This run uses the ASAP7 PDK with modified .lib files. The gates' delay, capacitance and power values were changed, so the results differ from those of the original ASAP7. The other PDK files (.lef, .gds, wire RC) are unchanged.

===== config.mk =====
export PLATFORM = asap7
export DESIGN_NAME = uart_tx_sched
export DESIGN_NICKNAME = d
export VERILOG_FILES = /design/src/rtl/uart_tx_sched.sv
export SDC_FILE = /design/constraint.sdc
export NUM_CORES = 1
export LEC_CHECK = 0
export BUFFER_PORTS_ARGS = -buffer_cell BUFx4_ASAP7_75t_R
export CAP_MARGIN = 20
export CORE_MARGIN = 2
export CORE_UTILIZATION = 49
export CORNER = WC
export CTS_CLUSTER_DIAMETER = 30
export CTS_CLUSTER_SIZE = 14
export DETAILED_ROUTE_END_ITERATION = 7
export HOLD_SLACK_MARGIN = 3.0
export PLACE_DENSITY = 0.77
export RECOVER_POWER = 100
export SLEW_MARGIN = 20
export SYNTH_ARGS = -nofsm -noshare
export SYNTH_HDL_FRONTEND = slang
export SYNTH_SLANG_ARGS = --single-unit
export TNS_END_PERCENT = 30
export WC_NLDM_LIB_FILES = /design/modified/asap7sc7p5t_AO_RVT_SS_nldm_211120.lib /design/modified/asap7sc7p5t_INVBUF_RVT_SS_nldm_220122.lib /design/modified/asap7sc7p5t_OA_RVT_SS_nldm_211120.lib /design/modified/asap7sc7p5t_SIMPLE_RVT_SS_nldm_211120.lib /design/modified/asap7sc7p5t_SEQ_RVT_SS_nldm_220123.lib

===== constraint.sdc =====
# times in ps, capacitances in fF
create_clock -name pClk -period 870 [get_ports pClk]
set_input_delay 130.5 -clock pClk [delete_from_list [all_inputs] [get_ports pClk]]
set_output_delay 130.5 -clock pClk [all_outputs]
set_load 0.5 [all_outputs]

===== src/rtl/uart_tx_sched.sv =====
// ---------------------------------------------------------------------------
// uart_tx_sched
//   Transmit-side scheduler for the UART. Two byte requesters (APB write path
//   and RX echo path) are round-robin arbitrated into a small TX FIFO. A
//   sequencer then drives the UART_TX engine one frame at a time: it pops a
//   byte, issues a one-cycle start pulse, waits for done (or a timeout), and
//   then holds off for an inter-frame gap before the next start.
//
// Ports
//   pClk, pReset        : clock, synchronous active-high reset
//   i_enable            : allows new frames to start (FIFO always accepts)
//   i_req0_valid/data   : requester 0 (APB write path) byte offer
//   o_req0_ready        : requester 0 grant (combinational)
//   i_req1_valid/data   : requester 1 (RX echo path) byte offer
//   o_req1_ready        : requester 1 grant (combinational)
//   o_tx_start          : one-cycle start pulse to UART_TX
//   o_tx_data           : byte for UART_TX, stable for the whole frame
//   i_tx_done           : end-of-frame pulse from UART_TX
//   i_clr_timeout       : clears the sticky timeout flag
//   o_level             : FIFO occupancy, 0..DEPTH
//   o_busy              : sequencer not idle or FIFO not empty
//   o_timeout           : sticky flag, a frame was aborted for lack of done
//
// TIMEOUT_CYCLES is expected to be at least 2.
// ---------------------------------------------------------------------------
module uart_tx_sched #(
   parameter int DEPTH          = 8,
   parameter int GAP_CYCLES     = 16,
   parameter int TIMEOUT_CYCLES = 200000
) (
   input  logic                   pClk,
   input  logic                   pReset,
   input  logic                   i_enable,
   input  logic                   i_req0_valid,
   input  logic [7:0]             i_req0_data,
   output logic                   o_req0_ready,
   input  logic                   i_req1_valid,
   input  logic [7:0]             i_req1_data,
   output logic                   o_req1_ready,
   output logic                   o_tx_start,
   output logic [7:0]             o_tx_data,
   input  logic                   i_tx_done,
   input  logic                   i_clr_timeout,
   output logic [$clog2(DEPTH):0] o_level,
   output logic                   o_busy,
   output logic                   o_timeout
);

   localparam int AW = $clog2(DEPTH);
   localparam int LW = AW + 1;
   localparam int TW = $clog2(TIMEOUT_CYCLES + 1);
   localparam int GW = $clog2(GAP_CYCLES + 2);

   typedef enum logic [1:0] {
      IDLE  = 2'd0,
      START = 2'd1,
      WAIT  = 2'd2,
      GAP   = 2'd3
   } state_t;

   state_t          state_r;
   state_t          state_s;

   logic [7:0]      fifo_mem_r [DEPTH];
   logic [AW-1:0]   wr_ptr_r;
   logic [AW-1:0]   rd_ptr_r;
   logic [LW-1:0]   level_r;
   logic [LW-1:0]   level_s;
   logic            prefer1_r;

   logic [7:0]      tx_data_r;
   logic            tx_start_r;
   logic            timeout_r;
   logic            busy_r;
   logic [TW-1:0]   tout_cnt_r;
   logic [TW-1:0]   tout_cnt_s;
   logic [GW-1:0]   gap_cnt_r;
   logic [GW-1:0]   gap_cnt_s;

   logic            full_s;
   logic            empty_s;
   logic            ready0_s;
   logic            ready1_s;
   logic            push0_s;
   logic            push1_s;
   logic            push_s;
   logic [7:0]      push_data_s;
   logic            pop_s;
   logic            timeout_set_s;

   // Arbitration: each ready looks only at the other requester's valid, so a
   // requester's own valid never loops back into its ready.
   always_comb begin
      full_s      = (level_r == LW'(DEPTH));
      empty_s     = (level_r == LW'(0));
      ready0_s    = !full_s && (!i_req1_valid || !prefer1_r);
      ready1_s    = !full_s && (!i_req0_valid ||  prefer1_r);
      push0_s     = i_req0_valid && ready0_s;
      push1_s     = i_req1_valid && ready1_s;
      push_s      = push0_s || push1_s;
      if (push0_s) begin
         push_data_s = i_req0_data;
      end else begin
         push_data_s = i_req1_data;
      end
   end

   // Sequencer next-state, counter updates and pop request.
   always_comb begin
      state_s       = state_r;
      pop_s         = 1'b0;
      timeout_set_s = 1'b0;
      tout_cnt_s    = tout_cnt_r;
      gap_cnt_s     = gap_cnt_r;
      case (state_r)
         IDLE: begin
            if (i_enable && !empty_s) begin
               pop_s   = 1'b1;
               state_s = START;
            end else begin
               state_s = IDLE;
            end
         end
         START: begin
            tout_cnt_s = TW'(0);
            state_s    = WAIT;
         end
         WAIT: begin
            if (i_tx_done) begin
               if (GAP_CYCLES == 0) begin
                  state_s = IDLE;
               end else begin
                  gap_cnt_s = GW'(GAP_CYCLES);
                  state_s   = GAP;
               end
            end else if ((tout_cnt_r + TW'(1)) == TW'(TIMEOUT_CYCLES - 1)) begin
               // Abort lands on the edge where the counter reaches its limit.
               tout_cnt_s    = tout_cnt_r + TW'(1);
               timeout_set_s = 1'b1;
               state_s       = IDLE;
            end else begin
               tout_cnt_s = tout_cnt_r + TW'(1);
            end
         end
         GAP: begin
            if (gap_cnt_r <= GW'(1)) begin
               state_s = IDLE;
            end else begin
               gap_cnt_s = gap_cnt_r - GW'(1);
            end
         end
         default: begin
            state_s = IDLE;
         end
      endcase
   end

   // Next occupancy; push is already blocked when full and pop when empty.
   always_comb begin
      case ({push_s, pop_s})
         2'b10:   level_s = level_r + LW'(1);
         2'b01:   level_s = level_r - LW'(1);
         default: level_s = level_r;
      endcase
   end

   // FIFO storage array (data only, no reset needed).
   always_ff @(posedge pClk) begin
      if (push_s) begin
         fifo_mem_r[wr_ptr_r] <= push_data_s;
      end
   end

   // FIFO pointers, occupancy and round-robin pointer.
   always_ff @(posedge pClk) begin
      if (pReset) begin
         wr_ptr_r  <= AW'(0);
         rd_ptr_r  <= AW'(0);
         level_r   <= LW'(0);
         prefer1_r <= 1'b0;
      end else begin
         level_r <= level_s;
         if (push_s) begin
            wr_ptr_r  <= wr_ptr_r + AW'(1);
            prefer1_r <= push0_s;
         end
         if (pop_s) begin
            rd_ptr_r <= rd_ptr_r + AW'(1);
         end
      end
   end

   // Sequencer state, counters and registered outputs.
   always_ff @(posedge pClk) begin
      if (pReset) begin
         state_r    <= IDLE;
         tout_cnt_r <= TW'(0);
         gap_cnt_r  <= GW'(0);
         tx_data_r  <= 8'h00;
         tx_start_r <= 1'b0;
         timeout_r  <= 1'b0;
         busy_r     <= 1'b0;
      end else begin
         state_r    <= state_s;
         tout_cnt_r <= tout_cnt_s;
         gap_cnt_r  <= gap_cnt_s;
         tx_start_r <= (state_s == START);
         busy_r     <= (state_s != IDLE) || (level_s != LW'(0));
         if (pop_s) begin
            tx_data_r <= fifo_mem_r[rd_ptr_r];
         end
         // Setting the flag wins over a simultaneous clear.
         if (timeout_set_s) begin
            timeout_r <= 1'b1;
         end else if (i_clr_timeout) begin
            timeout_r <= 1'b0;
         end
      end
   end

   assign o_req0_ready = ready0_s;
   assign o_req1_ready = ready1_s;
   assign o_tx_start   = tx_start_r;
   assign o_tx_data    = tx_data_r;
   assign o_level      = level_r;
   assign o_busy       = busy_r;
   assign o_timeout    = timeout_r;

endmodule


===== asap7_excerpts/config.mk =====
# Excerpt of asap7/config.mk
# The design's config.mk overrides what is set with ?=.
export DONT_USE_CELLS          = *x1p*_ASAP7* *xp*_ASAP7*
export DONT_USE_CELLS          += SDF* ICG*
export IO_PLACER_H             ?= M4
export IO_PLACER_V             ?= M5
export PLACE_DENSITY ?= 0.60
export MIN_ROUTING_LAYER       ?= M2
export MIN_CLK_ROUTING_LAYER   ?= M4
export MAX_ROUTING_LAYER       ?= M7

===== asap7_excerpts/tech.lef =====
# Excerpt of asap7/lef/asap7_tech_1x_201209.lef
LAYER M2
  TYPE ROUTING ;
  DIRECTION HORIZONTAL ;
  WIDTH 0.018 ;
  PITCH 0.045 0.036 ;
END M2
LAYER M3
  TYPE ROUTING ;
  DIRECTION VERTICAL ;
  PITCH 0.036 ;
  WIDTH 0.018 ;
END M3
LAYER M4
  TYPE ROUTING ;
  DIRECTION HORIZONTAL ;
  PITCH 0.048 ;
  WIDTH 0.024 ;
END M4
LAYER M5
  TYPE ROUTING ;
  DIRECTION VERTICAL ;
  PITCH 0.048 ;
  WIDTH 0.024 ;
END M5
LAYER M6
  TYPE ROUTING ;
  DIRECTION HORIZONTAL ;
  PITCH 0.064 ;
  WIDTH 0.032 ;
END M6
LAYER M7
  TYPE ROUTING ;
  DIRECTION VERTICAL ;
  PITCH 0.064 ;
  WIDTH 0.032 ;
  TYPE ROUTING ;
  DIRECTION VERTICAL ;
END M7
# Excerpt of asap7/lef/asap7sc7p5t_28_R_1x_220121a.lef
SITE asap7sc7p5t
  CLASS CORE ;
  SIZE 0.054 BY 0.270 ;
END asap7sc7p5t

===== asap7_excerpts/setRC.tcl =====
# Excerpt of asap7/setRC.tcl
# Resistance in kohm and capacitance in fF, per um of wire. Final timing uses extracted values instead.
set_layer_rc -layer M2 -resistance 4.62311E-02 -capacitance 1.84542E-01
set_layer_rc -layer M3 -resistance 3.63251E-02 -capacitance 1.53955E-01
set_layer_rc -layer M4 -resistance 2.03083E-02 -capacitance 1.89434E-01
set_layer_rc -layer M5 -resistance 1.93005E-02 -capacitance 1.71593E-01
set_layer_rc -layer M6 -resistance 1.18619E-02 -capacitance 1.76146E-01
set_layer_rc -layer M7 -resistance 1.25311E-02 -capacitance 1.47030E-01
set_wire_rc -signal -resistance 3.23151E-02 -capacitance 1.73323E-01
set_wire_rc -clock -resistance 5.13971E-02 -capacitance 1.44549E-01

===== asap7_excerpts/modified/cells.lib =====
/* modified .lib: these are not the original PDK's values */
/* An excerpt, not the whole library; the values are the modified ones that the flow read. It holds,
   for a selection of cell families, the type with the most instances after synthesis of the first
   run. Some cells of the worst setup path after layout of the first run are included. Some of that
   path's arcs have their delay table, with only the index points near the path's slews and loads.
   Of an arc's conditions, only those that set its delay on the path are kept. The other tables are
   samples, cut to their first index points. All files have the units and conditions of the first.
   Other cells, attributes and tables are omitted. */
/* /design/modified/asap7sc7p5t_AO_RVT_SS_nldm_211120.lib (modified) */
library (asap7sc7p5t_AO_RVT_SS_nldm_211120) {
  delay_model : table_lookup;
  capacitive_load_unit (1,ff);
  leakage_power_unit : "1pW";
  time_unit : "1ps";
  voltage_unit : "1V";
  nom_voltage : 0.63;
  lu_table_template (delay_template_7x7_x1) {
    variable_1 : input_net_transition;
    variable_2 : total_output_net_capacitance;
  }
  cell (AO211x2_ASAP7_75t_R) {
    area : 0.23328;
    pin (Y) {
      direction : output;
      function : "(A1 * A2) + (B) + (C)";
      timing () {
        related_pin : "A2";
        timing_sense : positive_unate;
        timing_type : combinational;
        cell_rise (delay_template_7x7_x1) {
          index_1 ("20, 40");
          index_2 ("1.44, 2.88");
          values ( \
            "49.9023, 57.284", \
            "56.0846, 63.4946" \
          );
        }
      }
    }
    pin (A1) {
      direction : input;
      capacitance : 1.24845;
      rise_capacitance : 1.23503;
      fall_capacitance : 1.24845;
    }
    pin (A2) {
      direction : input;
      capacitance : 1.17509;
      rise_capacitance : 1.16841;
      fall_capacitance : 1.17509;
    }
    pin (B) {
      direction : input;
      capacitance : 1.13664;
      rise_capacitance : 1.12408;
      fall_capacitance : 1.13664;
    }
    pin (C) {
      direction : input;
      capacitance : 1.19544;
      rise_capacitance : 1.19544;
      fall_capacitance : 1.19238;
    }
  }
  cell (AO21x1_ASAP7_75t_R) {
    area : 0.08748;
    leakage_power () {
      value : 797.785;
    }
    pin (Y) {
      direction : output;
      function : "(A1 * A2) + (B)";
    }
    pin (A1) {
      direction : input;
      capacitance : 0.761469;
      rise_capacitance : 0.761469;
      fall_capacitance : 0.750449;
    }
    pin (A2) {
      direction : input;
      capacitance : 0.781813;
      rise_capacitance : 0.781461;
      fall_capacitance : 0.781813;
    }
    pin (B) {
      direction : input;
      capacitance : 0.783129;
      rise_capacitance : 0.777505;
      fall_capacitance : 0.783129;
    }
  }
  cell (AOI21x1_ASAP7_75t_R) {
    area : 0.11664;
    pin (Y) {
      direction : output;
      function : "(!A1 * !B) + (!A2 * !B)";
      timing () {
        related_pin : "A2";
        timing_sense : negative_unate;
        timing_type : combinational;
        cell_fall (delay_template_7x7_x1) {
          index_1 ("80, 160, 320");
          index_2 ("11.52, 23.04");
          values ( \
            "93.0694, 153.047", \
            "116.786, 178.928", \
            "153.485, 226.094" \
          );
        }
      }
    }
    pin (A1) {
      direction : input;
      capacitance : 1.52359;
      rise_capacitance : 1.5108;
      fall_capacitance : 1.52359;
    }
    pin (A2) {
      direction : input;
      capacitance : 1.31032;
      rise_capacitance : 1.31032;
      fall_capacitance : 1.30699;
    }
    pin (B) {
      direction : input;
      capacitance : 1.5782;
      rise_capacitance : 1.5782;
      fall_capacitance : 1.57508;
    }
  }
}
/* /design/modified/asap7sc7p5t_INVBUF_RVT_SS_nldm_220122.lib (modified) */
library (asap7sc7p5t_INVBUF_RVT_SS_nldm_211120) {
  lu_table_template (delay_template_7x7_x1) {
    variable_1 : input_net_transition;
    variable_2 : total_output_net_capacitance;
  }
  cell (BUFx2_ASAP7_75t_R) {
    area : 0.0729;
    leakage_power () {
      value : 1678.45;
    }
    pin (Y) {
      direction : output;
      function : "A";
      timing () {
        related_pin : "A";
        timing_sense : positive_unate;
        timing_type : combinational;
        cell_rise (delay_template_7x7_x1) {
          index_1 ("5, 10, 20");
          index_2 ("1.44, 2.88");
          values ( \
            "29.2885, 35.6458", \
            "31.565, 37.9507", \
            "35.8764, 42.2045" \
          );
        }
      }
    }
    pin (A) {
      direction : input;
      capacitance : 0.76988;
      rise_capacitance : 0.76988;
      fall_capacitance : 0.76969;
    }
  }
  cell (INVx1_ASAP7_75t_R) {
    area : 0.04374;
    leakage_power () {
      value : 650.585;
    }
    pin (Y) {
      direction : output;
      function : "!A";
      timing () {
        related_pin : "A";
        timing_sense : negative_unate;
        timing_type : combinational;
        cell_rise (delay_template_7x7_x1) {
          index_1 ("5, 10, 20");
          index_2 ("0.72, 1.44");
          values ( \
            "10.3335, 15.2082", \
            "12.1737, 17.0821", \
            "15.8184, 20.83" \
          );
        }
      }
    }
    pin (A) {
      direction : input;
      capacitance : 0.601917;
      rise_capacitance : 0.601917;
      fall_capacitance : 0.601236;
    }
  }
}
/* /design/modified/asap7sc7p5t_OA_RVT_SS_nldm_211120.lib (modified) */
library (asap7sc7p5t_OA_RVT_SS_nldm_211120) {
  lu_table_template (delay_template_7x7_x1) {
    variable_1 : input_net_transition;
    variable_2 : total_output_net_capacitance;
  }
  power_lut_template (power_template_7x7_x1) {
    variable_1 : input_transition_time;
    variable_2 : total_output_net_capacitance;
  }
  cell (OA21x2_ASAP7_75t_R) {
    area : 0.10206;
    leakage_power () {
      value : 1672.11;
    }
    pin (Y) {
      direction : output;
      function : "(A1 * B) + (A2 * B)";
      internal_power () {
        related_pin : "B";
        when : "(!A1 * A2)";
        rise_power (power_template_7x7_x1) {
          index_1 ("5, 10, 20");
          index_2 ("1.44, 2.88");
          values ( \
            "0.100487, 0.104902", \
            "0.0990814, 0.10334", \
            "0.0967068, 0.100563" \
          );
        }
      }
    }
    pin (A1) {
      direction : input;
      capacitance : 0.728467;
      rise_capacitance : 0.72183;
      fall_capacitance : 0.728467;
    }
    pin (A2) {
      direction : input;
      capacitance : 0.770952;
      rise_capacitance : 0.770952;
      fall_capacitance : 0.769846;
    }
    pin (B) {
      direction : input;
      capacitance : 0.754883;
      rise_capacitance : 0.754883;
      fall_capacitance : 0.746277;
    }
  }
  cell (OAI21x1_ASAP7_75t_R) {
    area : 0.11664;
    pin (Y) {
      direction : output;
      function : "(!A1 * !A2) + (!B)";
      timing () {
        related_pin : "A2";
        timing_sense : negative_unate;
        timing_type : combinational;
        cell_rise (delay_template_7x7_x1) {
          index_1 ("20, 40");
          index_2 ("0.72, 1.44");
          values ( \
            "21.5608, 26.8562", \
            "26.2382, 32.2268" \
          );
        }
      }
    }
    pin (A1) {
      direction : input;
      capacitance : 1.4601;
      rise_capacitance : 1.4601;
      fall_capacitance : 1.44624;
    }
    pin (A2) {
      direction : input;
      capacitance : 1.2416;
      rise_capacitance : 1.2416;
      fall_capacitance : 1.23895;
    }
    pin (B) {
      direction : input;
      capacitance : 1.65794;
      rise_capacitance : 1.65663;
      fall_capacitance : 1.65794;
    }
  }
}
/* /design/modified/asap7sc7p5t_SIMPLE_RVT_SS_nldm_211120.lib (modified) */
library (asap7sc7p5t_SIMPLE_RVT_SS_nldm_211120) {
  lu_table_template (delay_template_7x7_x1) {
    variable_1 : input_net_transition;
    variable_2 : total_output_net_capacitance;
  }
  power_lut_template (power_template_7x7_x1) {
    variable_1 : input_transition_time;
    variable_2 : total_output_net_capacitance;
  }
  cell (AND3x1_ASAP7_75t_R) {
    area : 0.08748;
    leakage_power () {
      value : 889.602;
    }
    pin (Y) {
      direction : output;
      function : "(A * B * C)";
      timing () {
        related_pin : "B";
        timing_sense : positive_unate;
        timing_type : combinational;
        cell_fall (delay_template_7x7_x1) {
          index_1 ("80, 160");
          index_2 ("0.72, 1.44, 2.88");
          values ( \
            "54.8077, 60.5486, 70.6327", \
            "68.8625, 75.1457, 85.6392" \
          );
        }
      }
    }
    pin (A) {
      direction : input;
      capacitance : 0.773622;
      rise_capacitance : 0.771335;
      fall_capacitance : 0.773622;
    }
    pin (B) {
      direction : input;
      capacitance : 0.720698;
      rise_capacitance : 0.720698;
      fall_capacitance : 0.707797;
    }
    pin (C) {
      direction : input;
      capacitance : 0.719584;
      rise_capacitance : 0.719584;
      fall_capacitance : 0.704191;
    }
  }
  cell (FAx1_ASAP7_75t_R) {
    area : 0.20412;
    leakage_power () {
      value : 1896.89;
    }
    pin (CON) {
      direction : output;
      function : "(!A * !B) + (!A * !CI) + (!B * !CI)";
    }
    pin (SN) {
      direction : output;
      function : "(A * B * !CI) + (A * !B * CI) + (!A * B * CI) + (!A * !B * !CI)";
      timing () {
        related_pin : "CI";
        timing_sense : positive_unate;
        timing_type : combinational;
        when : "(!A * B)";
        cell_fall (delay_template_7x7_x1) {
          index_1 ("20, 40");
          index_2 ("1.44, 2.88, 5.76");
          values ( \
            "92.3661, 141.351, 239.323", \
            "98.4594, 147.788, 245.903" \
          );
        }
      }
    }
    pin (A) {
      direction : input;
      capacitance : 2.3708;
      rise_capacitance : 2.3708;
      fall_capacitance : 2.36615;
    }
    pin (B) {
      direction : input;
      capacitance : 2.59408;
      rise_capacitance : 2.59264;
      fall_capacitance : 2.59408;
    }
    pin (CI) {
      direction : input;
      capacitance : 1.9685;
      rise_capacitance : 1.96201;
      fall_capacitance : 1.9685;
    }
  }
  cell (NAND2x1_ASAP7_75t_R) {
    area : 0.08748;
    leakage_power () {
      value : 693.532;
    }
    pin (Y) {
      direction : output;
      function : "(!A) + (!B)";
      timing () {
        related_pin : "A";
        timing_sense : negative_unate;
        timing_type : combinational;
        cell_rise (delay_template_7x7_x1) {
          index_1 ("5, 10, 20");
          index_2 ("0.72, 1.44");
          values ( \
            "10.8693, 14.3158", \
            "12.0632, 15.5393", \
            "14.632, 18.087" \
          );
        }
      }
      internal_power () {
        related_pin : "B";
        rise_power (power_template_7x7_x1) {
          index_1 ("5, 10");
          index_2 ("0.72, 1.44, 2.88");
          values ( \
            "0.131609, 0.135725, 0.13872", \
            "0.126204, 0.131358, 0.134928" \
          );
        }
      }
    }
    pin (A) {
      direction : input;
      capacitance : 1.3781;
      rise_capacitance : 1.3781;
      fall_capacitance : 1.32971;
    }
    pin (B) {
      direction : input;
      capacitance : 1.37742;
      rise_capacitance : 1.37728;
      fall_capacitance : 1.37742;
    }
  }
  cell (NOR2x1_ASAP7_75t_R) {
    area : 0.08748;
    leakage_power () {
      value : 676.265;
    }
    pin (Y) {
      direction : output;
      function : "(!A * !B)";
      timing () {
        related_pin : "A";
        timing_sense : negative_unate;
        timing_type : combinational;
        cell_rise (delay_template_7x7_x1) {
          index_1 ("5, 10");
          index_2 ("0.72, 1.44");
          values ( \
            "17.0125, 22.6857", \
            "19.0037, 24.7189" \
          );
        }
      }
    }
    pin (A) {
      direction : input;
      capacitance : 1.12825;
      rise_capacitance : 1.09571;
      fall_capacitance : 1.12825;
    }
    pin (B) {
      direction : input;
      capacitance : 1.14678;
      rise_capacitance : 1.14678;
      fall_capacitance : 1.14472;
    }
  }
  cell (OR3x1_ASAP7_75t_R) {
    area : 0.08748;
    leakage_power () {
      value : 913.322;
    }
    pin (Y) {
      direction : output;
      function : "(A) + (B) + (C)";
      timing () {
        related_pin : "A";
        timing_sense : positive_unate;
        timing_type : combinational;
        cell_rise (delay_template_7x7_x1) {
          index_1 ("5, 10, 20");
          index_2 ("0.72, 1.44");
          values ( \
            "14.6306, 18.3371", \
            "15.957, 19.6816", \
            "18.6021, 22.307" \
          );
        }
      }
    }
    pin (A) {
      direction : input;
      capacitance : 0.560163;
      rise_capacitance : 0.560163;
      fall_capacitance : 0.559408;
    }
    pin (B) {
      direction : input;
      capacitance : 0.521121;
      rise_capacitance : 0.514395;
      fall_capacitance : 0.521121;
    }
    pin (C) {
      direction : input;
      capacitance : 0.521652;
      rise_capacitance : 0.51254;
      fall_capacitance : 0.521652;
    }
  }
  cell (XNOR2x2_ASAP7_75t_R) {
    area : 0.16038;
    leakage_power () {
      value : 3279.96;
    }
    pin (Y) {
      direction : output;
      function : "(A * B) + (!A * !B)";
      timing () {
        related_pin : "A";
        timing_sense : positive_unate;
        timing_type : combinational;
        when : "B";
        cell_rise (delay_template_7x7_x1) {
          index_1 ("5, 10");
          index_2 ("1.44, 2.88");
          values ( \
            "31.2591, 37.028", \
            "32.5564, 38.3273" \
          );
        }
      }
    }
    pin (A) {
      direction : input;
      capacitance : 0.956322;
      rise_capacitance : 0.95546;
      fall_capacitance : 0.956322;
    }
    pin (B) {
      direction : input;
      capacitance : 0.910318;
      rise_capacitance : 0.910318;
      fall_capacitance : 0.820067;
    }
  }
}
/* /design/modified/asap7sc7p5t_SEQ_RVT_SS_nldm_220123.lib (modified) */
library (asap7sc7p5t_SEQ_RVT_SS_nldm_220123) {
  lu_table_template (delay_template_7x7) {
    variable_1 : input_net_transition;
    variable_2 : total_output_net_capacitance;
  }
  power_lut_template (passive_power_template_7x1) {
    variable_1 : input_transition_time;
  }
  cell (DFFHQNx1_ASAP7_75t_R) {
    area : 0.2916;
    leakage_power () {
      value : 2077.84;
    }
    pin (QN) {
      direction : output;
      function : "IQN";
      timing () {
        related_pin : "CLK";
        timing_sense : non_unate;
        timing_type : rising_edge;
        cell_rise (delay_template_7x7) {
          index_1 ("40, 80");
          index_2 ("2.88, 5.76, 11.52");
          values ( \
            "100.31, 121.211, 158.83", \
            "110.569, 131.472, 169.082" \
          );
        }
      }
    }
    pin (CLK) {
      direction : input;
      capacitance : 0.683356;
      rise_capacitance : 0.683248;
      fall_capacitance : 0.683356;
      internal_power () {
        when : "(!D * !QN)";
        fall_power (passive_power_template_7x1) {
          index_1 ("5, 10");
          values ( \
            "0.437763, 0.435723" \
          );
        }
      }
    }
    pin (D) {
      direction : input;
      capacitance : 0.802831;
      rise_capacitance : 0.802831;
      fall_capacitance : 0.793545;
    }
    ff (IQN,IQNN) {
      clocked_on : "CLK";
      next_state : "!D";
    }
  }
}

Results with the modified .lib:
## Cells and area after synthesis of the first run, for the excerpt's cell types

Cells by type:

| library cell | count | area (um^2) |
|---|---|---|
| DFFHQNx1 | 111 | 32.368 |
| NAND2x1 | 109 | 9.535 |
| OA21x2 | 73 | 7.450 |
| INVx1 | 65 | 2.843 |
| OR3x1 | 38 | 3.324 |
| BUFx2 | 26 | 1.895 |
| AND3x1 | 23 | 2.012 |
| AO21x1 | 22 | 1.925 |
| AOI21x1 | 15 | 1.750 |
| OAI21x1 | 11 | 1.283 |
| NOR2x1 | 10 | 0.875 |
| XNOR2x2 | 8 | 1.283 |
| AO211x2 | 2 | 0.467 |
| FAx1 | 1 | 0.204 |
| types not in the excerpt (22) | 117 | 12.962 |
| total | 631 | 80.175 |

## Worst setup path after layout of the first run, arc by arc

Loads are pin plus wire capacitance. Wire resistance can move a delay away from a plain table lookup.

- Kind: flip-flop to flip-flop
- Launch clock arrival: 139.2 ps

Arc by arc:

| library cell | timing arc | edge in and out | wire delay to the input (ps) | slew at the input (ps) | fanout | load capacitance (fF) | cell delay (ps) | output arrival (ps) |
|---|---|---|---|---|---|---|---|---|
| DFFHQNx1 | CLK to QN | rise to rise | 0.0 | 75.8 | 6 | 5.78 | 130.4 | 269.6 |
| AND3x1 | B to Y | rise to rise | 0.3 | 98.6 | 6 | 7.98 | 135.5 | 405.3 |
| AOI21x1 | A2 to Y | rise to fall | 0.9 | 168.1 | 13 | 11.53 | 116.9 | 523.1 |
| AND2x2 | A to Y | fall to fall | 0.9 | 163.7 | 1 | 2.17 | 98.4 | 622.3 |
| FAx1 | CI to SN | fall to fall | 0.2 | 33.0 | 2 | 1.88 | 110.9 | 733.5 |
| AND3x1 | B to Y | fall to fall | 0.2 | 108.1 | 1 | 1.37 | 65.0 | 798.7 |
| OAI21x1 | A2 to Y | fall to rise | 0.1 | 28.5 | 1 | 1.22 | 27.4 | 826.2 |
| AO211x2 | A2 to Y | rise to rise | 0.1 | 37.3 | 1 | 0.89 | 52.4 | 878.7 |

- Data arrival time: 878.7 ps
- Data required time: 983.8 ps
- Setup slack: 105.0 ps

Results with the modified .lib:
==> metrics.md, run 1 <==
| Metric | Value |
|---|---|
| H-Tree Depth | 3 |
| Number of gates resized after CTS | 0 |
| Max VDD drop | 1380 uV |
| Post-CTS setup buffer count | 0 |
| First-pass GRT wire length | 2400 microns |
| P&R area growth vs syn | 7.84% |
| Placed Cells | 730 |
| Worst-skew pair later-pin latency | 141 ps |
| Asr flop ratio synth | 0% |
| Number of I/O pins | 40 |
| Global route overflow | 0 |
| Starting DRT DRC Count | 108 |
| Status | complete, no violations |
| Layout cell share with drive strength beyond 1 | 33.1% |
| CTS Hold Buffers Added | 0 |
| Hold Path Cell Cnt | 3 |
| CP max FO | 13 |
| DR WL M4 | 133 microns |
| I/O Buffers | 39 |
| Top FF cell, synth | DFFHQNx1 |
| Total Wirelength | 1500 microns |
| CTS max path bufs | 2 |
| Synthesized-area fraction occupied by and/or/nand/nor cells | 25.3% |
| Max Used Layer | M5 |
| Mapped Nets | 655 |
| Seq cells post-synth | 111 |
| Synth warn | 1 |
| Seq/Total Area, Yosys | 40.4% |
| XOR/XNOR Fraction of Synth Area | 2.00% |
| Max-cap violations | 0 |
| 1st-pass router iterations | 3 |
| Synth cell types | 36 |
| Cell row count | 46 |
| Largest net degree at the start of global routing | 27 |
| Final period util | 87.9% |
| Number of global-route vias before repair | 4871 |
| Crit path kind | reg -> reg |
| Leak pwr | 710 nW |
| CTS tree | done |
| Worst Path Arrival | 879 ps |
| Die Ht | 16.8 microns |
| Routability congestion estimate | 0.536 |
| Compound-Gate Fraction of Synth Area | 24.6% |
| DR WL M3 | 733 microns |
| Final setup fails | 0 |
| Clock slew at reported path FFs | 76 ps |
| Hold crit path type | in -> reg |
| Final min period | 765 ps |
| Synth Cell Area | 80.2 sq um |
| Final #Nets | 675 |
| R2R cell count | 7 |
| DRT antenna net count | 0 |
| Number of remaining DRC errors | 0 |
| CP endpoint kind | flop |
| PD cells | 5250 mW/mm^2 |
| Required @ worst endpoint | 984 ps |
| CTS Buf Count | 9 |
| Via Count | 5404 |
| Post-layout util | 54.9% |
| RSZ-0062 raised after global routing | false |
| Mean number of vias per cell | 7.22 |
| Clock Skews | 14.8 ps |
| Diode count | 0 |
| Adder-cell share of the synthesized area | 0.255% |
| Mapped Cells | 631 |
| TNS Setup | 0 ps |
| Rel. slew slack | 19.9% |
| Commonest non-fill, non-tap cell in the layout | DFFHQNx1 |
| Wire length on M2 | 604 microns |
| Die area | 282 sq um |
| Post-Syn Area per Cell | 0.127 sq um |
| Final hold vios | 0 |
| Tightest Pin Transition | 256 ps |
| Die Wd | 16.8 microns |
| Main combinational cell family by area after synthesis | simple AND/OR/NAND/NOR gates |
| FMAX | 1310 MHz |
| Max Slew Vio Count | 0 |
| Core area | 158 sq um |
| Root Driver | BUFx4 |
| Commonest cells after routing, fill and taps aside | DFFHQNx1 (110), NAND2x1 (109), OA21x2 (73), INVx1 (67), BUFx4 (48) |
| Worst setup SP type | flop |
| Initial Utilization | 50.9% |
| Routed len/inst | 2.00 microns |
| CTS Sinks | 111 |
| GRT Total Usage | 6.47% |
| DP HPWL | 1050 microns |
| Non-Filler Instances | 748 |
==> flip-flops by register name (all words and copies together) (netlist names) <==
register,cells
fifo_mem_r,64
tout_cnt_r,18
o_tx_data,8
gap_cnt_r,5
o_level,4
rd_ptr_r,3
wr_ptr_r,3
state_r,2
o_busy,1
o_timeout,1
o_tx_start,1
prefer1_r,1
==> worst max-delay path, stage by stage, from the launching register on <==
cell and delay [ps]:
DFFHQNx1 130, AND3x1 135, AOI21x1 117, AND2x2 98, FAx1 111, AND3x1 65
OAI21x1 27, AO211x2 52
==> area by class of cell <==
class,count,area (sq um)
Inverter,66,2.89
Clock inverter,6,0.977
Clock buffer,10,1.04
Timing Repair Buffer,47,4.90
Multi-Input combinational cell,416,41.6
Fill cell,804,71.2
Sequential cell,111,32.4
Tap cell,92,2.68
==> final timing paths <==
path	to	startpoint	slack, ps
max	o_busy	o_level[1]	105
max reg2reg	o_busy	o_level[1]	105
min reg2reg	o_timeout	o_timeout	95
min	o_timeout	i_clr_timeout	27
==> report_power, final <==
part / internal (mW) / total (mW) / switching [mW]
Combinational: 0.0782 / 0.175 / 0.0961
Clock: 0.0154 / 0.0700 / 0.0546
Sequential: 0.173 / 0.209 / 0.0366
==> metal layers <==
layer,track usage [%],vias up
M4,2.25,29
M5,1.44,0
M1,-,2162
M7,0,-
M2,14.7,2960
M3,12.9,253
M6,0,0
==> Yosys cell counts, types with 2 or more instances <==
master / number / area (sq um)
AND5x1: 2 / 0.233
BUFx4f: 2 / 0.233
OR3x1: 38 / 3.32
AO21x1: 22 / 1.92
OR2x2: 7 / 0.612
NOR2x1: 10 / 0.875
BUFx2: 26 / 1.90
AOI22x1: 2 / 0.292
NAND3x1: 2 / 0.321
OA211x2: 43 / 5.02
AND3x1: 23 / 2.01
OA21x2: 73 / 7.45
XOR2x2: 2 / 0.321
AO211x2: 2 / 0.467
OR4x1: 10 / 1.02
BUFx3: 8 / 0.700
DFFHQNx1: 111 / 32.4
AND2x2: 15 / 1.31
BUFx6f: 2 / 0.292
AO21x2: 10 / 1.02
AND4x1: 3 / 0.306
INVx1: 65 / 2.84
OAI21x1: 11 / 1.28
XNOR2x2: 8 / 1.28
AOI21x1: 15 / 1.75
NAND2x1: 109 / 9.54
==> metrics by stage <==
stage,instance area (sq um),hold slack (ps),power [mW],setup slack (ps)
after floorplan,80.2,95.9,0.364,213
after global placement,84.1,97.2,0.383,195
after detailed placement,84.4,97.8,0.389,172
after CTS,86.4,24.5,0.455,151
after global routing,86.5,20.6,0.470,84.7
final,86.5,27.4,0.454,105
==> cell families (layout without fill, tap and decap cells) <==
family / Yosys count / after routing
buf+inv: 104 / 129
xor+xnor: 10 / 10
simple gates: 224 / 224
fa+ha+maj: 1 / 1
flops: 111 / 111
compound gates: 181 / 181
Note: power is estimated with default switching activity, not from simulation.
==> run 2: changes to the inputs <==
==> constraint.sdc (replaced) <==
# times in ps, capacitances in fF
create_clock -name pClk -period 870 [get_ports pClk]
set_input_delay 130.5 -clock pClk [delete_from_list [all_inputs] [get_ports pClk]]
set_output_delay 130.5 -clock pClk [all_outputs]
set_load 10 [all_outputs]
Results with the modified .lib:
==> run 2 against run 1 <==
Net effect: fmax did not move; die area is the same; setup slack hardly changed; critical path depth did not move; sequential cell count is the same.
==> metrics.md, run 2 (synthesis gave the netlist of run 1 again) <==
| Metric | Value |
|---|---|
| Critical path's slowest cell | AND3x1 (unchanged) |
| Post-CTS setup buffer count | 0 (unchanged) |
| Fill cell instance count of the final layout | 807 (was 804) |
| CTS Buf Count | 9 (unchanged) |
| Max VDD drop | 1380 uV (about the same) |
| Max-cap violations | 0 (unchanged) |
| DR WL M3 | 733 microns (unchanged) |
| I/O Buffers | 39 (unchanged) |
| Total Wirelength | 1500 microns (about the same) |
| Number of I/O pins | 40 (unchanged) |
| Final WS setup | 105 ps (about the same) |
| Initial Utilization | 50.9% (unchanged) |
| Sw Ratio | 44.2% (was 41.2%) |
| H-Tree Depth | 3 (unchanged) |
| Max Slew Vio Count | 0 (unchanged) |
| Commonest cells after routing, fill and taps aside | DFFHQNx1 (110), NAND2x1 (109), OA21x2 (73), INVx1 (66), OA211x2 (43) (was DFFHQNx1 (110), NAND2x1 (109), OA21x2 (73), INVx1 (67), BUFx4 (48)) |
| Number of remaining DRC errors | 0 (unchanged) |
| Die area | 282 sq um (unchanged) |
| Worst-skew pair later-pin latency | 141 ps (about the same) |
| DR WL M4 | 133 microns (unchanged) |
| CP bufs+invs | 0 (unchanged) |
| Via Count | 5404 (unchanged) |
| Cell Int Power | 0.264 mW (was 0.266 mW) |
| P&R area growth vs syn | 7.24% (was 7.84%) |
| Worst Min Path Start | i_clr_timeout (unchanged) |
| Reg2reg start | o_level[1] (unchanged) |
| CTS max path bufs | 2 (unchanged) |
| Global route overflow | 0 (unchanged) |
| Core area | 158 sq um (unchanged) |
| GRT Total Usage | 6.47% (unchanged) |
| Clock power frac | 14.8% (was 15.4%) |
| Worst path cell trace | AND3x1 > AOI21x1 > AND2x2 > FAx1 > AND3x1 > OAI21x1 > AO211x2 (unchanged) |
| Routability congestion estimate | 0.536 (unchanged) |
| Die Wd | 16.8 microns (unchanged) |
| Worst setup SP type | flop (unchanged) |
| Final min period | 765 ps (about the same) |
| Combinational fraction of design power | 41.0% (was 38.5%) |
| Flop pwr share | 44.2% (was 46.1%) |
| Largest net degree at the start of global routing | 27 (unchanged) |
| DP HPWL | 1050 microns (unchanged) |
| Crit path kind | reg -> reg (unchanged) |
| Worst path top cell family by delay | simple AND/OR/NAND/NOR gates (unchanged) |
| TNS Setup | 0 ps (unchanged) |
| Cell repeated most along the worst path | AND3x1 (unchanged) |
| First-pass GRT wire length | 2400 microns (unchanged) |
| Non-Filler Instances | 748 (unchanged) |
| Rel. slew slack | 19.9% (about the same) |
| Leak pwr | 690 nW (was 710 nW) |
| Tightest Pin Transition | 256 ps (about the same) |
| Starting DRT DRC Count | 108 (unchanged) |
| Final period util | 87.9% (about the same) |
| Mean number of vias per cell | 7.22 (unchanged) |
| Status | complete, no violations (unchanged) |
| Commonest non-fill, non-tap cell in the layout | DFFHQNx1 (unchanged) |
| Hold crit path type | in -> reg (unchanged) |
| CP endpoint kind | flop (unchanged) |
| Die Ht | 16.8 microns (unchanged) |
| Number of global-route vias before repair | 4871 (unchanged) |
| FMAX | 1310 MHz (unchanged) |
| Clock Skews | 14.8 ps (about the same) |
| Final hold vios | 0 (unchanged) |
| 1st-pass router iterations | 3 (unchanged) |
| Layout cell share with drive strength beyond 1 | 33.2% (was 33.1%) |
| Clock slew at reported path FFs | 76 ps (about the same) |
| RSZ-0062 raised after global routing | false (unchanged) |
| Final #Nets | 675 (unchanged) |
| CP startpoint | o_level[1] (unchanged) |
| Root Driver | BUFx4 (unchanged) |
| Routed len/inst | 2.00 microns (about the same) |
| CP max FO | 13 (unchanged) |
| Cell row count | 46 (unchanged) |
| Post-layout util | 54.6% (was 54.9%) |
| Number of gates resized after CTS | 0 (unchanged) |
| Placed Cells | 730 (unchanged) |
| Sw power | 0.209 mW (was 0.187 mW) |
| CTS Hold Buffers Added | 0 (unchanged) |
| PD cells | 5510 mW/mm^2 (was 5250 mW/mm^2) |
| DRT antenna net count | 0 (unchanged) |
| CTS Sinks | 111 (unchanged) |
| Delay of the slowest critical-path stage | 135 ps (about the same) |
| Required @ worst endpoint | 984 ps (about the same) |
| Setup WS pre-CTS | 172 ps (unchanged) |
| Final setup fails | 0 (unchanged) |
| Worst Path Arrival | 879 ps (about the same) |
| Diode count | 0 (unchanged) |
| Largest Register | fifo_mem_r (unchanged) |
| Largest register FFs | 64 (unchanged) |
| Wire length on M2 | 605 microns (was 604 microns) |
| CTS tree | done (unchanged) |
==> run 2: changes by cell type in the layout (fill, tap and decap cells not counted) <==
cell | before | now
BUFx4 | 48 | 31
INVx1 | 67 | 66
INVx2 | 0 | 1
BUFx2 | 3 | 20
==> run 2: layout make-up <==
class,count,area (sq um),share of cell area [%]
Clock inverter,6,0.977,1.14
Clock buffer,10,1.04,1.20
Sequential cell,111,32.4,37.7
Inverter,66,2.90,3.37
Timing Repair Buffer,47,4.40,5.12
Tap cell,92,2.68,3.12
Multi-Input combinational cell,416,41.6,48.4
==> run 2: worst paths after layout <==
kind	to	slack, ps	depth (start not counted)
max reg2reg	o_busy	105	7
max	o_busy	105	7
min reg2reg	o_timeout	95	2
min	o_timeout	27	3
==> run 2: per-stage QoR <==
step / area (sq um) / total power [mW] / hold slack [ps]
global route: 86.0 / 0.489 / 20.6
CTS: 86.4 / 0.477 / 24.5
global placement: 84.1 / 0.406 / 97.2
detailed placement: 84.4 / 0.411 / 97.8
floorplan: 80.2 / 0.386 / 95.9
finish: 86.0 / 0.474 / 27.4
==> run 2: power by group through the flow <==
stage	clock [mW]	combinational, mW	sequential (mW)
after floorplan	0	0.178	0.208
after global placement	0	0.186	0.220
after detailed placement	0	0.197	0.214
after CTS	0.0705	0.198	0.209
after global routing	0.0745	0.203	0.212
final	0.0700	0.194	0.209
==> run 2: worst reg2reg max path, stage by stage (launching register included) <==
cell	delay, ps
DFFHQNx1	130
AND3x1	136
AOI21x1	118
AND2x2	99
FAx1	111
AND3x1	65
OAI21x1	27
AO211x2	52
==> run 2: metal layers <==
| metal | vias to the layer above | part of all wire, % | global-route usage (%) |
|---|---|---|---|
| M1 | 2162 | - | - |
| M2 | 2960 | 40 | 14.7 |
| M3 | 253 | 49 | 12.9 |
| M4 | 29 | 8.9 | 2.25 |
| M5 | 0 | 1.7 | 1.44 |
| M6 | 0 | 0 | 0 |
| M7 | - | 0 | 0 |
==> run 3: changes to the inputs <==
--- a/config.mk
+++ b/config.mk
@@ -7,14 +7,13 @@
 export LEC_CHECK = 0
 export BUFFER_PORTS_ARGS = -buffer_cell BUFx4_ASAP7_75t_R
 export CAP_MARGIN = 20
-export CORE_MARGIN = 2
-export CORE_UTILIZATION = 49
+export CORE_UTILIZATION = 60
 export CORNER = WC
 export CTS_CLUSTER_DIAMETER = 30
 export CTS_CLUSTER_SIZE = 14
 export DETAILED_ROUTE_END_ITERATION = 7
 export HOLD_SLACK_MARGIN = 3.0
-export PLACE_DENSITY = 0.77
+export PLACE_DENSITY = 0.89
 export RECOVER_POWER = 100
 export SLEW_MARGIN = 20
 export SYNTH_ARGS = -nofsm -noshare
Results with the modified .lib:
==> run 3 against run 2 <==
Net effect: wire length shrank 3.1%; sequential cell count unchanged; die area shrank 35%; first-iteration DRC count fell by 42%; sequential power hardly changed; design area fell by 0.37%; utilization rose by 11 points; cell count decreased by 0.94%; non-clock buffer count increased by 1; global-route usage increased by 3.4 points; fmax is 0.55% higher.
==> metrics.md, run 3 (synthesis gave the netlist of run 1 again) <==
| Metric | Value |
|---|---|
| FF+latch area | 32.4 sq um (unchanged) |
| Core area | 130 sq um (was 158 sq um) |
| Final min period | 761 ps (was 765 ps) |
| PD cells | 5530 mW/mm^2 (was 5510 mW/mm^2) |
| GRT Total Usage | 9.88% (was 6.47%) |
| Clock Skews | 13.6 ps (was 14.8 ps) |
| DR WL M3 | 772 microns (was 733 microns) |
| DP HPWL | 1020 microns (was 1050 microns) |
| Commonest non-fill, non-tap cell in the layout | DFFHQNx1 (unchanged) |
| CTS Sinks | 111 (unchanged) |
| Placed Cells | 721 (was 730) |
| Total Wirelength | 1450 microns (was 1500 microns) |
| Crit path kind | reg -> out (was reg -> reg) |
| Starting DRT DRC Count | 63 (was 108) |
| Number of gates resized after CTS | 0 (unchanged) |
| Required @ worst endpoint | 740 ps (was 984 ps) |
| Design Area, Final | 85.7 sq um (was 86.0 sq um) |
| Largest net degree at the start of global routing | 46 (was 27) |
| Layout cell share with drive strength beyond 1 | 33.0% (was 33.2%) |
| Number of global-route vias before repair | 5030 (was 4871) |
| Number of remaining DRC errors | 0 (unchanged) |
| Final WS setup | 109 ps (was 105 ps) |
| CTS tree | done (unchanged) |
| Rel. slew slack | 22.6% (was 19.9%) |
| Tightest Pin Transition | 248 ps (was 256 ps) |
| Routed len/inst | 1.96 microns (was 2.00 microns) |
| Initial Utilization | 61.5% (was 50.9%) |
| CP endpoint kind | output port (was flop) |
| RSZ-0062 raised after global routing | false (unchanged) |
| Die Wd | 13.6 microns (was 16.8 microns) |
| P&R area growth vs syn | 6.84% (was 7.24%) |
| I/O Buffers | 39 (unchanged) |
| Mean number of vias per cell | 7.37 (was 7.22) |
| DR WL M4 | 112 microns (was 133 microns) |
| Worst-skew pair later-pin latency | 140 ps (was 141 ps) |
| Cell row count | 42 (was 46) |
| Non-Filler Instances | 741 (was 748) |
| Status | complete, no violations (unchanged) |
| Die area | 184 sq um (was 282 sq um) |
| Post-CTS setup buffer count | 0 (unchanged) |
| Setup WS pre-CTS | 186 ps (was 172 ps) |
| Max Slew Vio Count | 0 (unchanged) |
| TNS Setup | 0 ps (unchanged) |
| Final hold vios | 0 (unchanged) |
| Hold crit path type | in -> reg (unchanged) |
| Fill cell instance count of the final layout | 646 (was 807) |
| Via Count | 5458 (was 5404) |
| R2r setup slk | 135 ps (was 105 ps) |
| Clock slew at reported path FFs | 76 ps (about the same) |
| Reg2reg start | o_level[1] (unchanged) |
| Post-layout util | 65.7% (was 54.6%) |
| Root Driver | BUFx4 (unchanged) |
| Largest register FFs | 64 (unchanged) |
| Worst Path Arrival | 630 ps (was 879 ps) |
| Tot Pwr | 0.474 mW (about the same) |
| Final #Nets | 676 (was 675) |
| Routability congestion estimate | 0.552 (was 0.536) |
| R2R cell count | 7 (unchanged) |
| Worst Hold Endpoint | o_timeout (unchanged) |
| DRT antenna net count | 0 (unchanged) |
| Endpoint of the worst register-to-register path | o_busy (unchanged) |
| First-pass GRT wire length | 2320 microns (was 2400 microns) |
| CP max FO | 10 (was 13) |
| Commonest cells after routing, fill and taps aside | DFFHQNx1 (110), NAND2x1 (109), OA21x2 (73), INVx1 (68), OA211x2 (43) (was DFFHQNx1 (110), NAND2x1 (109), OA21x2 (73), INVx1 (66), OA211x2 (43)) |
| 1st-pass router iterations | 4 (was 3) |
| Area of the multi-input gates | 41.6 sq um (unchanged) |
| Largest Register | fifo_mem_r (unchanged) |
| Max VDD drop | 2310 uV (was 1380 uV) |
| Leak pwr | 690 nW (about the same) |
| Hold Path Cell Cnt | 3 (unchanged) |
| Worst Min Path Start | i_clr_timeout (unchanged) |
| FMAX | 1310 MHz (about the same) |
| CTS Buf Count | 9 (unchanged) |
| Worst setup SP type | flop (unchanged) |
| Placed instance area | 84.0 sq um (was 84.4 sq um) |
| WHS | 27.8 ps (was 27.4 ps) |
| Final period util | 87.4% (was 87.9%) |
| CTS max path bufs | 2 (unchanged) |
| Max-cap violations | 0 (unchanged) |
| Global route overflow | 0 (unchanged) |
| Number of I/O pins | 40 (unchanged) |
| Die Ht | 13.6 microns (was 16.8 microns) |
| Wire length on M2 | 527 microns (was 605 microns) |
| Diode count | 0 (unchanged) |
| H-Tree Depth | 3 (unchanged) |
| CTS Hold Buffers Added | 0 (unchanged) |
| Final setup fails | 0 (unchanged) |
-- run 3: cell types whose count changed in the layout (fill, tap and decap cells not counted), sizes merged --
cell,previous run,this run
INV,70,71
-- run 3: where the power goes --
part	internal, mW	switching, mW
Sequential	0.173	0.0386
Clock	0.0159	0.0563
Combinational	0.0743	0.116
Total	0.263	0.210
-- run 3: layout make-up --
class,count,share of cell area [%]
clock inverters,7,1.38
multi-input cells,416,48.5
clock buffers,9,1.07
flip-flops and latches,111,37.8
well taps,84,2.86
repair buffers,48,4.95
inverters,66,3.37
-- run 3: worst max-delay path by stage --
stage / startpoint / to / slack, ps / cells after the start
6_report: o_level[1] / o_req0_ready / 109 / 3
5_1_grt: o_level[1] / o_req0_ready / 88 / 3
3_3_place_gp: o_level[1] / o_busy / 209 / 7
4_1_cts: o_level[1] / o_req0_ready / 145 / 3
3_5_place_dp: o_level[1] / o_busy / 186 / 7
2_1_floorplan: o_level[1] / o_busy / 206 / 9
-- run 3: per-layer routing --
metal | vias to the layer above | global-route usage, % | part of all wire [%]
M7 | - | 0 | 0
M6 | 0 | 0 | 0
M5 | 0 | 2.33 | 2.7
M4 | 39 | 2.34 | 7.7
M3 | 288 | 22.0 | 53
M2 | 2967 | 21.0 | 36
M1 | 2164 | - | -
-- run 3: critical path, stage by stage, from the launching register on --
cell and delay, ps:
DFFHQNx1 130, AND3x1 135, AOI22x1 113, BUFx2 109
